===== src/rtl/fp8_accum_seq.sv =====
// Sequential FP8 accumulator: streams operands into an external combinational
// add/sub unit (simple_fpu) and returns one accumulated result per group.
module fp8_accum_seq #(
  parameter int unsigned FPU_LAT = 1,
  parameter int unsigned CNT_W   = 8
) (
  input  logic             clk,
  input  logic             rst_n,
  input  logic             clr,
  input  logic             in_valid,
  output logic             in_ready,
  input  logic [7:0]       in_data,
  input  logic             in_sub,
  input  logic             in_last,
  output logic [7:0]       fpu_a,
  output logic [7:0]       fpu_b,
  output logic             fpu_op,
  input  logic [7:0]       fpu_result,
  output logic             out_valid,
  input  logic             out_ready,
  output logic [7:0]       out_data,
  output logic [CNT_W-1:0] out_count,
  output logic             busy
);

  localparam int unsigned WAIT_W = 3;

  localparam logic [1:0] IDLE = 2'd0;
  localparam logic [1:0] EXEC = 2'd1;
  localparam logic [1:0] DONE = 2'd2;

  logic [1:0]        state,     state_d;
  logic [7:0]        acc,       acc_d;
  logic [CNT_W-1:0]  count,     count_d;
  logic              first,     first_d;
  logic              last_q,    last_d;
  logic [WAIT_W-1:0] wait_cnt,  wait_d;
  logic [7:0]        fpu_a_d,   fpu_b_d;
  logic              fpu_op_d;
  logic              out_valid_d;
  logic [7:0]        out_data_d;
  logic [CNT_W-1:0]  out_count_d;
  logic              busy_d, in_ready_d;

  logic              accept_c;
  logic [CNT_W-1:0]  count_inc_c;
  logic [7:0]        operand_c;

  // Operand as it enters the accumulator on a first accept (sign flipped for subtract)
  always_comb begin
    accept_c    = in_valid && in_ready;
    count_inc_c = (count == {CNT_W{1'b1}}) ? count : count + CNT_W'(1);
    operand_c   = in_sub ? {~in_data[7], in_data[6:0]} : in_data;
  end

  // State register
  always_ff @(posedge clk or negedge rst_n) begin
    if (!rst_n) state <= IDLE;
    else        state <= state_d;
  end

  // Next-state and register-update logic
  always_comb begin
    state_d     = state;
    acc_d       = acc;
    count_d     = count;
    first_d     = first;
    last_d      = last_q;
    wait_d      = wait_cnt;
    fpu_a_d     = fpu_a;
    fpu_b_d     = fpu_b;
    fpu_op_d    = fpu_op;
    out_valid_d = out_valid;
    out_data_d  = out_data;
    out_count_d = out_count;

    case (state)
      IDLE: begin
        if (accept_c) begin
          count_d = count_inc_c;
          last_d  = in_last;
          if (first) begin
            // First operand of a group bypasses the FPU
            acc_d   = operand_c;
            first_d = 1'b0;
            if (in_last) begin
              state_d     = DONE;
              out_valid_d = 1'b1;
              out_data_d  = operand_c;
              out_count_d = count_inc_c;
            end
          end else begin
            fpu_a_d  = acc;
            fpu_b_d  = in_data;
            fpu_op_d = in_sub;
            wait_d   = '0;
            state_d  = EXEC;
          end
        end else if (clr) begin
          acc_d   = 8'h00;
          count_d = '0;
          first_d = 1'b1;
        end
      end
      EXEC: begin
        wait_d = wait_cnt + WAIT_W'(1);
        if (wait_cnt == WAIT_W'(FPU_LAT - 1)) begin
          acc_d = fpu_result;
          if (last_q) begin
            state_d     = DONE;
            out_valid_d = 1'b1;
            out_data_d  = fpu_result;
            out_count_d = count;
          end else begin
            state_d = IDLE;
          end
        end
      end
      DONE: begin
        if (out_ready) begin
          acc_d       = 8'h00;
          count_d     = '0;
          first_d     = 1'b1;
          out_valid_d = 1'b0;
          state_d     = IDLE;
        end
      end
      default: state_d = IDLE;
    endcase

    busy_d     = (state_d != IDLE);
    in_ready_d = (state_d == IDLE);
  end

  // Datapath and registered outputs
  always_ff @(posedge clk or negedge rst_n) begin
    if (!rst_n) begin
      acc       <= 8'h00;
      count     <= '0;
      first     <= 1'b1;
      last_q    <= 1'b0;
      wait_cnt  <= '0;
      fpu_a     <= 8'h00;
      fpu_b     <= 8'h00;
      fpu_op    <= 1'b0;
      out_valid <= 1'b0;
      out_data  <= 8'h00;
      out_count <= '0;
      busy      <= 1'b0;
      in_ready  <= 1'b1;
    end else begin
      acc       <= acc_d;
      count     <= count_d;
      first     <= first_d;
      last_q    <= last_d;
      wait_cnt  <= wait_d;
      fpu_a     <= fpu_a_d;
      fpu_b     <= fpu_b_d;
      fpu_op    <= fpu_op_d;
      out_valid <= out_valid_d;
      out_data  <= out_data_d;
      out_count <= out_count_d;
      busy      <= busy_d;
      in_ready  <= in_ready_d;
    end
  end

endmodule


===== config.mk =====
export PLATFORM = asap7
export DESIGN_NAME = fp8_accum_seq
export DESIGN_NICKNAME = d
export VERILOG_FILES = /design/src/rtl/fp8_accum_seq.sv
export SDC_FILE = /design/constraint.sdc
export NUM_CORES = 1
export LEC_CHECK = 0
export BUFFER_PORTS_ARGS = -buffer_cell BUFx2_ASAP7_75t_R
export CAP_MARGIN = 20
export CORE_ASPECT_RATIO = 1.1
export CORE_MARGIN = 2
export CORE_UTILIZATION = 61
export CORNER = BC
export CTS_CLUSTER_SIZE = 14
export DETAILED_ROUTE_END_ITERATION = 16
export PLACE_DENSITY = 0.95
export SLEW_MARGIN = 30
export SYNTH_ARGS = -nofsm -noshare
export SYNTH_HDL_FRONTEND = slang
export SYNTH_SLANG_ARGS = --single-unit

===== constraint.sdc =====
# times in ps, capacitances in fF
create_clock -name clk -period 530 [get_ports clk]
set_input_delay 53 -clock clk [delete_from_list [all_inputs] [get_ports clk]]
set_output_delay 53 -clock clk [all_outputs]
set_load 0.5 [all_outputs]

# Yosys cells after proc, flatten, opt, wreduce, memory -nomap -nowiden
# Cells that the tools add are included.
# op_classes
n_addsub,2
eq_ne,12
n_mux,43
n_bitwise,2
n_reduce_logical,15
# op_table
op,count
8-bit two-way mux,18
8-bit one-hot mux with 2 select lines,3
8-bit one-hot mux with 3 select lines,1
"2-bit != test, second input constant",7
2-bit two-way mux,6
1-bit two-way mux,9
3-bit AND reduction,3
"8-bit by 1-bit adder with 8-bit output, second input constant",1
"8-bit equality test, second input constant",1
7-bit AND reduction,1
3-bit two-way mux,2
"3-bit != test, second input constant",2
2-bit one-hot mux with 3 select lines,1
3-bit one-hot mux with 2 select lines,1
6-bit AND reduction,1
2-bit nonzero test,3
5-bit AND reduction,1
2-bit zero test,2
"3-bit by 1-bit adder with 3-bit output, second input constant",1
3-bit zero test,1
1-bit one-hot mux with 3 select lines,1
3-bit nonzero test,1
"2-bit by 1-bit equality test with 1-bit output, second input constant",1
"2-bit equality test, second input constant",1
other kinds (4),5
# totals
ff_bits,59
output_inout_bits,36

# Longest topological paths before layout
# Gate-level depths: netlist (run 1).
# logic_depth
ltp_word,6
depth_mapped,8
mapped_depth_nobuf,5

# Worst setup path after synthesis (run 1)
# Ideal clock, no wire load.
# synth_path
path_kind,flip-flop to flip-flop
from,register state[0]
to,register out_count[1]
arrival_time_ps,183.9
path_slack_ps,330.8
stages_incl_launch_ff,9
synth_period_minus_slack_ps,199.2
cell_sequence,DFFASRHQNx1 -> BUFx6f -> NAND2x2 -> OR3x2 -> OA33x2 -> BUFx6f -> BUFx12f -> AO221x1 -> OAI21x1
# synth_between
elab_chain_len,3
# synth_lines
element,line_no,rtl
"start, declared",32,"logic [1:0] state, state_d;"
"start signal, assigned",59,else state <= state_d;
2-bit by 1-bit equality test with 1-bit output or 2-bit zero test (tied branches),77,case (state)
2-bit != test (no line) or 2-bit nonzero test (tied branches),n/a,
6-bit AND reduction (no line),n/a,
"end signal, assigned",162,out_count <= out_count_d;
"end, declared",22,"output logic [CNT_W-1:0] out_count,"
# Parallel ways exist; a longest one is shown, timed or not.
# A chain may end at the register's enable or synchronous reset.

# Final worst setup path (run 1)
# layout_path
from,register state[1]
to,register acc[5]
# layout_between
elab_chain_len,3
# layout_lines
element,line_no,rtl
"2-bit by 1-bit equality test with 1-bit output, or another cell as far along",77,
"2-bit != test (no line), or another cell as far along",n/a,
5-bit AND reduction (no line),n/a,
"end signal, assigned",138,acc <= 8'h00;
"end signal, assigned",152,acc <= acc_d;
"end, declared",33,"logic [7:0] acc, acc_d;"
# Parallel ways exist; a longest one is shown, timed or not.

==> results.cfg, run 1 <==
[clocking]
cts_buffers = 9
cts_hold_buffers = 0
cts_tree = built
cts.repair.resized = 0
cts_buffer_depth = 2
clk_pin_slew_worst_paths_ps = 26
htree_levels = 3
root_buffer = BUFx2
postCtsSetupRepairBufs = 0
cts.sinks = 59
clock_latency_ps = 46

[sta]
slew_viol_final = 0
hold_viol = 0
setup_viol_count_final = 0
grt_setup_unrepaired = no
relSlewSlack_pct = 39.10
whs_ps = 28.78
final.setup.tns_ps = 0
max_freq_mhz = 2753
worstMarginPinSlew_ps = 194.9
finalCriticalPeriod_ps = 363.3
period_share_pct = 68.54
fin_skew_ps = 3.684

[power]
comb_power_share_pct = 50.3
p_int_mw = 0.5228
p_switching_mw = 0.3274
p_leak_nw = 24.66
peakVddDrop_mv = 4.298
p_sw_share_pct = 38.50
p_clk_share_pct = 13.6
power.density_nw_per_um2 = 15860
seqPwrFrac_pct = 36.1

[synthesis]
synth_seq_cells = 59
ys_async_sr_fraction_pct = 100.0
ys.flop_type = DFFASRHQNx1
ys_seq_area_share_pct = 49.29
yosys_warnings = 1
synth_area_sq_um = 45.37
netlist-cell-type-count = 35
synth_cells = 333
avgSynthCellArea_sq_um = 0.1363

[die]
die_h_um = 13.05
die_area_sq_um = 159.4
row_count = 32
core_area_sq_um = 70.45
die_x_um = 12.22
io_pins = 59
start_util_pct = 64.40

[drt]
drtAntennaViolNets = 0
drc = 0
via_per_inst = 6.692
wl_um = 977
first_pass_iters = 4
drt_iter0_drc = 164
vias = 3413
wl_per_cell_um = 1.916

[global_routing]
grt_usage_pct = 7.467
grt_max_degree = 60
grt_overflow = 0
grt_pass1_wl_um = 1561
first_global_vias = 3140

[flow_run]
cap_violations = 0

[placed_design]
place_congestion = 0.5631
dpl_cell_area_sq_um = 52.15
dp_hpwl_um = 717.5
numPortBuffers = 58

[final_layout]
drive_gt1_share_pct = 30.72
syn_to_final_growth_pct = 18.16
design_area_sq_um = 53.61
n_antenna_cell = 0
nets = 464

[critical_path]
cp.required_ps = 563
end_kind = flop
start_kind = flop
crit_fanout = 29
arrival_ps = 396
worst-setup-path-type = reg -> reg

[run_status]
outcome = finished, final reports clean

[min_path]
min_path_type = in -> reg
## cells by family after synthesis
kind of cell / share of synthesized area, %
other cells: 0.09640
compound gates: 25.55
simple gates: 14.43
xor+xnor: 0.3535
buf+inv: 10.28
flops: 49.29
## final timing paths
path                                                from                        to  slack [ps]  cells past startpoint
worst max register to register        state[1]$_DFF_PN0_        acc[5]$_DFFE_PN0P_         167                      4
min in group asynchronous                          rst_n  out_count[5]$_DFFE_PN0P_          42                      1
max in group asynchronous                          rst_n         first$_DFFE_PN1P_         411                      1
worst min register to register  out_count[6]$_DFFE_PN0P_  out_count[6]$_DFFE_PN0P_          38                      1
worst min-delay path                          in_data[1]      fpu_b[1]$_DFFE_PN0P_          29                      3
worst max-delay path                  state[1]$_DFF_PN0_        acc[5]$_DFFE_PN0P_         167                      4
## area by class of cell
class                           count  area (sq um)
Clock buffer                       10        0.8894
Timing Repair Buffer               58         4.228
Multi-Input combinational cell    190         18.30
Fill cell                         345         16.84
Inverter                           64         2.814
Sequential cell                    59         22.37
Tie cell                           59         2.581
Clock inverter                      6        0.5686
Tap cell                           64         1.866
## sequential cells by signal, summed over array words and instances, names as in the netlist
name       cells
wait_cnt       3
state          2
first          1
out_valid      1
fpu_b          8
out_count      8
fpu_a          8
busy           1
last_q         1
in_ready       1
acc            8
fpu_op         1
out_data       8
count          8
## per-stage QoR
stage	setup slack (ps)	util, %	power (mW)	std cells
2_1_floorplan	330.8	-	0.6669	391
3_3_place_gp	188.0	74.03	0.7265	494
3_5_place_dp	178.1	74.03	0.7375	494
4_1_cts	174.3	76.10	0.8496	510
5_1_grt	157.3	76.10	0.8809	510
6_report	166.8	76.10	0.8502	510
## layout by cell type (no fill, tap or decap), types with 2 or more instances in the layout
| master | netlist | routed |
|---|---|---|
| AND3x1 | 21 | 21 |
| NAND2x1 | 7 | 7 |
| AO32x1 | 3 | 3 |
| OR2x2 | 5 | 5 |
| NOR2x1 | 3 | 3 |
| INVx1 | 63 | 63 |
| AO21x1 | 66 | 66 |
| INVx5 | 0 | 4 |
| AND4x1 | 3 | 3 |
| AND2x2 | 15 | 15 |
| OR4x1 | 3 | 3 |
| OA21x2 | 25 | 25 |
| TIEHIx1 | 1 | 59 |
| OAI21x1 | 6 | 6 |
| OA211x2 | 8 | 8 |
| AOI21x1 | 2 | 2 |
| BUFx2 | 13 | 67 |
| DFFASRHQNx1 | 59 | 59 |
| OR3x1 | 11 | 11 |
## cell usage after synthesis, types with 2 or more instances
master / count / area [sq um]
AO32x1: 3 / 0.3499
OAI21x1: 6 / 0.6998
BUFx6f: 3 / 0.4374
OA211x2: 8 / 0.9331
BUFx2: 13 / 0.9477
AND2x2: 15 / 1.312
OR3x1: 11 / 0.9623
AO21x1: 66 / 5.774
NOR2x1: 3 / 0.2624
AND3x1: 21 / 1.837
AND4x1: 3 / 0.3062
OR4x1: 3 / 0.3062
DFFASRHQNx1: 59 / 22.37
NAND2x1: 7 / 0.6124
AOI21x1: 2 / 0.2333
OA21x2: 25 / 2.552
OR2x2: 5 / 0.4374
INVx1: 63 / 2.756
## power by group through the flow
stage	Combinational, mW	Clock [mW]	Sequential (mW)
6_report	0.427	0.116	0.307
5_1_grt	0.449	0.120	0.311
4_1_cts	0.428	0.115	0.307
3_5_place_dp	0.426	0	0.311
3_3_place_gp	0.417	0	0.309
2_1_floorplan	0.379	0	0.288
## routing by layer
metal	GRT usage [%]	vias to the layer above	routed length (um)
M1	-	1265	-
M5	2.935	0	52
M6	0	0	0
M4	2.786	47	160
M3	14.92	323	474
M7	0	-	0
M2	15.85	1778	290
## critical path: stages (launching register included)
cell	delay, ps
DFFASRHQNx1	87
AND4x1	88
NAND2x1	86
NAND2x1	56
OA21x2	27
Power figures use the tool's default switching activity.
==> run 2, diff against run 1 <==
--- a/config.mk
+++ b/config.mk
@@ -9,11 +9,11 @@
 export CAP_MARGIN = 20
 export CORE_ASPECT_RATIO = 1.1
 export CORE_MARGIN = 2
-export CORE_UTILIZATION = 61
+export CORE_UTILIZATION = 57
 export CORNER = BC
 export CTS_CLUSTER_SIZE = 14
 export DETAILED_ROUTE_END_ITERATION = 16
-export PLACE_DENSITY = 0.95
+export PLACE_DENSITY = 0.93
 export SLEW_MARGIN = 30
 export SYNTH_ARGS = -nofsm -noshare
 export SYNTH_HDL_FRONTEND = slang
==> constraint.sdc (replaced) <==
# times in ps, capacitances in fF
create_clock -name clk -period 360 [get_ports clk]
set_input_delay 36 -clock clk [delete_from_list [all_inputs] [get_ports clk]]
set_output_delay 36 -clock clk [all_outputs]
set_load 0.5 [all_outputs]
==> run 2 against run 1 <==
  * The run now ends with hold timing unresolved
  * Design area increased by 1.0%
  * Via count grew 2.2%
  * Total power is 49% higher
  * Count of clock-buffer cells in the layout rose by 1
  * Register-to-register slack lost 72 ps
  * Critical endpoint is now out_count[7]$_DFFE_PN0P_
  * Largest power group unchanged
  * Highest routed layer unchanged
==> results.cfg, run 2 (same netlist as run 1, synthesis figures left out) <==
[power]
p_switching_mw = 0.4798
peakVddDrop_mv = 5.298
seqPwrFrac_pct = 35.7
comb_power_share_pct = 50.2
p_clk_share_pct = 14.1
p_int_mw = 0.7881
p_sw_share_pct = 37.84
p_leak_nw = 25.12
power.density_nw_per_um2 = 23420

[clocking]
cts.repair.resized = 0
cts_tree = built
cts.sinks = 59
clk_pin_slew_worst_paths_ps = 26
htree_levels = 3
clock_latency_ps = 46
cts_hold_buffers = 0
cts_buffer_depth = 2
cts_buffers = 9
postCtsSetupRepairBufs = 0
root_buffer = BUFx2

[critical_path]
path_cells = INVx1 > AND2x2 > AO33x2 > OA211x2 > AOI21x1
arrival_ps = 298
critPathCapture = out_count[7]$_DFFE_PN0P_
start_kind = flop
worst-path-stages = 5
crit_family = compound AO/OA/AOI/OAI gates
crit_start = state[0]$_DFF_PN0_
r2r.worst_path.cells = 5
path_buf_inv = 1
ff2ff_setup_slack_ps = 95
r2r-start = state[0]$_DFF_PN0_
end_kind = flop
crit_slowest_cell = DFFASRHQNx1
worst_r2r_endpoint = out_count[7]$_DFFE_PN0P_
cp.required_ps = 392
slowest_delay_ps = 67
crit_fanout = 16
worst-setup-path-type = reg -> reg

[global_routing]
grt_pass1_wl_um = 1597
grt_overflow = 0
grt_max_degree = 42
first_global_vias = 3236
grt_usage_pct = 7.459

[drt]
m3_length_um = 484
vias = 3488
drtAntennaViolNets = 0
via_per_inst = 6.734
routed-wl-m4_um = 151
wl_um = 1004
wl_m2_um = 312
drc = 0
first_pass_iters = 4
drt_iter0_drc = 179
wl_per_cell_um = 1.938

[placed_design]
dpl_cell_area_sq_um = 52.62
dp_hpwl_um = 755.1
place_congestion = 0.5790
numPortBuffers = 58

[sta]
grt_setup_unrepaired = no
slew_viol_final = 0
final.setup.tns_ps = 0
relSlewSlack_pct = 50.30
finalCriticalPeriod_ps = 265.4
max_freq_mhz = 3768
fin_skew_ps = 3.602
setup_viol_count_final = 0
hold_viol = 1
whs_ps = -0.1545
period_share_pct = 73.72
worstMarginPinSlew_ps = 159.0

[die]
die_h_um = 13.36
row_count = 34
die_area_sq_um = 167.0
start_util_pct = 58.67
die_x_um = 12.51
core_area_sq_um = 77.33
io_pins = 59

[min_path]
min_path_type = in -> async

[final_layout]
fill_cells = 406
n_antenna_cell = 0
fin_util_pct = 70.02
final_cell_mix = 67 x BUFx2, 66 x AO21x1, 63 x INVx1
final_common_cell = BUFx2
nets = 468
design_area_sq_um = 54.15
drive_gt1_share_pct = 31.33
syn_to_final_growth_pct = 19.34

[run_status]
outcome = finished, violations left
violations = hold timing

[flow_run]
cap_violations = 0
-- run 2: changes by cell type in the layout (fill, tap and decap cells not counted), sizes merged --
cell  before  now
INV       70   69
BUF       68   73
-- run 2: cell type report --
type	instances	area [sq um]	share of cell area (%)
tap	68	1.983	3.662
timing repair buffer	62	4.578	8.454
tie	59	2.581	4.766
multi-input combinational	190	18.30	33.79
clock buffer	11	1.123	2.073
clock inverter	5	0.4082	0.7539
inverter	64	2.814	5.197
sequential	59	22.37	41.30
-- run 2: worst min-delay path by stage --
stage,endpoint,depth (start not counted)
2_1_floorplan,first$_DFFE_PN1P_,0
3_3_place_gp,out_count[6]$_DFFE_PN0P_,1
3_5_place_dp,out_count[1]$_DFFE_PN0P_,1
4_1_cts,fpu_a[5]$_DFFE_PN0P_,1
5_1_grt,fpu_b[7]$_DFFE_PN0P_,3
6_report,fpu_a[5]$_DFFE_PN0P_,1
-- run 2: power by group through the flow --
stage	Sequential (mW)	Combinational [mW]	Clock, mW
floorplan	0.424	0.558	0
global placement	0.455	0.623	0
detailed placement	0.459	0.634	0
CTS	0.452	0.637	0.180
global route	0.458	0.668	0.189
finish	0.452	0.637	0.179
-- run 2: layer usage --
metal  GRT usage, %  vias to the layer above  share of wire (%)
M1                -                     1273                  -
M2            15.68                     1853                 31
M3            14.63                      312                 48
M4            3.001                       50                 15
M5            3.333                        0                5.5
M6                0                        0                  0
M7                0                        -                  0
-- run 2: per-stage QoR --
| stage | setup slack, ps | cells | power, mW |
|---|---|---|---|
| finish | 94.59 | 518 | 1.268 |
| global route | 89.87 | 518 | 1.315 |
| CTS | 99.10 | 518 | 1.268 |
| detailed placement | 104.1 | 502 | 1.092 |
| global placement | 106.9 | 502 | 1.078 |
| floorplan | 160.8 | 391 | 0.9818 |
==> run 3, diff against run 2 <==
--- a/config.mk
+++ b/config.mk
@@ -9,11 +9,11 @@
 export CAP_MARGIN = 20
 export CORE_ASPECT_RATIO = 1.1
 export CORE_MARGIN = 2
-export CORE_UTILIZATION = 57
+export CORE_UTILIZATION = 51
 export CORNER = BC
 export CTS_CLUSTER_SIZE = 14
 export DETAILED_ROUTE_END_ITERATION = 16
-export PLACE_DENSITY = 0.93
+export PLACE_DENSITY = 0.88
 export SLEW_MARGIN = 30
 export SYNTH_ARGS = -nofsm -noshare
 export SYNTH_HDL_FRONTEND = slang
==> constraint.sdc (replaced) <==
# times in ps, capacitances in fF
create_clock -name clk -period 243 [get_ports clk]
set_input_delay 24.3 -clock clk [delete_from_list [all_inputs] [get_ports clk]]
set_output_delay 24.3 -clock clk [all_outputs]
set_load 0.5 [all_outputs]
==> run 3 against run 2 <==
  * The flow now finishes without violations
  * Global-route usage is 0.74 points lower
  * Highest routed layer unchanged
  * Cell count is 3.7% higher
  * Die area is 8.1% higher
  * Sequential power is 42% higher
  * Count of clock-buffer cells in the layout stayed put
  * Utilization is 6.0 points lower
  * Critical path depth stayed put
  * Routed wire length is 2.3% lower
==> results.cfg, run 3 (same netlist as run 1, synthesis figures left out) <==
[clocking]
clock_latency_ps = 46
cts.sinks = 59
root_buffer = BUFx2
cts_buffers = 9
cts_buffer_depth = 2
htree_levels = 3
clk_pin_slew_worst_paths_ps = 27
cts_tree = built

[sta]
hold_viol = 0
finalCriticalPeriod_ps = 232.6
final.setup.tns_ps = 0
whs_ps = 4.677
grt_setup_unrepaired = no
period_share_pct = 95.74
setup_viol_count_final = 0
slew_viol_final = 0
relSlewSlack_pct = 59.17
max_freq_mhz = 4299
worstMarginPinSlew_ps = 130.7
fin_skew_ps = 3.646

[power]
p_total_mw = 1.886
seqPwrFrac_pct = 34.1
p_sw_share_pct = 37.74
p_clk_share_pct = 13.6
comb_power_share_pct = 52.3
p_switching_mw = 0.7116
power.density_nw_per_um2 = 34010
peakVddDrop_mv = 8.810
p_int_mw = 1.174
p_leak_nw = 25.97

[die]
die_h_um = 13.89
die_area_sq_um = 180.5
row_count = 36
core_area_sq_um = 86.61
start_util_pct = 52.39
die_x_um = 12.99
io_pins = 59

[drt]
drtAntennaViolNets = 0
drc = 0
drt_iter0_drc = 150
wl_per_cell_um = 1.827
wl_um = 981
via_per_inst = 6.508
wl_m2_um = 315
m3_length_um = 502
routed-wl-m4_um = 116
first_pass_iters = 4
vias = 3495

[run_status]
outcome = finished, final reports clean

[min_path]
min_path_type = in -> async

[final_layout]
drive_gt1_share_pct = 33.76
fin_util_pct = 64.02
stdcell_count = 537
nets = 483
fill_cells = 489
n_antenna_cell = 0
final_cell_mix = 78 x BUFx2, 66 x AO21x1, 62 x INVx1
syn_to_final_growth_pct = 22.20
final_common_cell = BUFx2

[global_routing]
grt_usage_pct = 6.722
grt_max_degree = 38
first_global_vias = 3240
grt_overflow = 0
grt_pass1_wl_um = 1575

[placed_design]
dp_hpwl_um = 751.2
placed_cells = 510
numPortBuffers = 58
place_congestion = 0.5721

[critical_path]
end_kind = flop
arrival_ps = 265
start_kind = flop
cp.required_ps = 276
path_buf_inv = 1
crit_slowest_cell = DFFASRHQNx1
worst-setup-path-type = reg -> reg
crit_fanout = 9
slowest_delay_ps = 68
path_cells = INVx1 > AO211x2 > AO32x1 > NAND2x1 > OA21x2
crit_family = compound AO/OA/AOI/OAI gates

[flow_run]
cap_violations = 0
==> run 3: changes by cell type in the layout (fill, tap and decap cells not counted) <==
cell,delta
BUFx12,-1
BUFx3,+3
BUFx8,+1
INVx2,+1
BUFx2,+11
BUFx6f,+1
INVx1,-1
INVx4,+1
INVx3,-1
==> run 3: layer usage <==
metal  up-vias  track usage, %  part of all wire (%)
M1        1303               -                     -
M2        1868           14.11                    32
M3         281           13.57                    51
M4          43           2.427                    12
M5           0           2.785                   4.7
M6           0               0                     0
M7           -               0                     0
==> run 3: path summary, 6_finish.rpt <==
check | cells after the start | slack [ps] | from | endpoint
max in group asynchronous | 3 | 166 | rst_n | count[7]$_DFFE_PN0P_
setup reg to reg | 5 | 10 | state[1]$_DFF_PN0_ | acc[6]$_DFFE_PN0P_
min in group clk | 3 | 6 | in_last | last_q$_DFFE_PN0P_
setup / recovery | 5 | 10 | state[1]$_DFF_PN0_ | acc[6]$_DFFE_PN0P_
hold / removal | 2 | 5 | rst_n | fpu_a[6]$_DFFE_PN0P_
hold reg to reg | 1 | 38 | out_count[6]$_DFFE_PN0P_ | out_count[6]$_DFFE_PN0P_
==> run 3: power groups by stage <==
stage	sequential [mW]	clock, mW	combinational [mW]
after CTS	0.642	0.257	0.988
after detailed placement	0.654	0	0.982
after global routing	0.651	0.268	1.04
after floorplan	0.629	0	0.826
after global placement	0.650	0	0.968
final	0.643	0.257	0.986
==> run 3: layout make-up <==
cell class              count  area (sq um)  share of cell area (%)
repair buffers             77         5.788                   10.44
well taps                  72         2.100                   3.786
tie cells                  59         2.581                   4.654
inverters                  64         2.829                   5.101
multi-input cells         190         18.30                   33.00
clock buffers              11         1.064                   1.920
flip-flops and latches     59         22.37                   40.34
clock inverters             5        0.4228                  0.7626
==> run 3: timing repair <==
action                                  4_1_cts  5_1_grt
endpoints found under the hold margin        17        5
setup buffers                                 0        0
hold buffers                                  6        5
endpoints found under the setup margin        0        5
gates resized for setup                       0        1
==> run 3: stage by stage <==
step | setup slack, ps | cell area, sq um
after floorplan | 43.83 | 47.91
after global placement | 9.577 | 53.14
after detailed placement | 6.052 | 53.14
after CTS | 2.529 | 55.07
after global routing | 7.398 | 55.45
final | 10.36 | 55.45
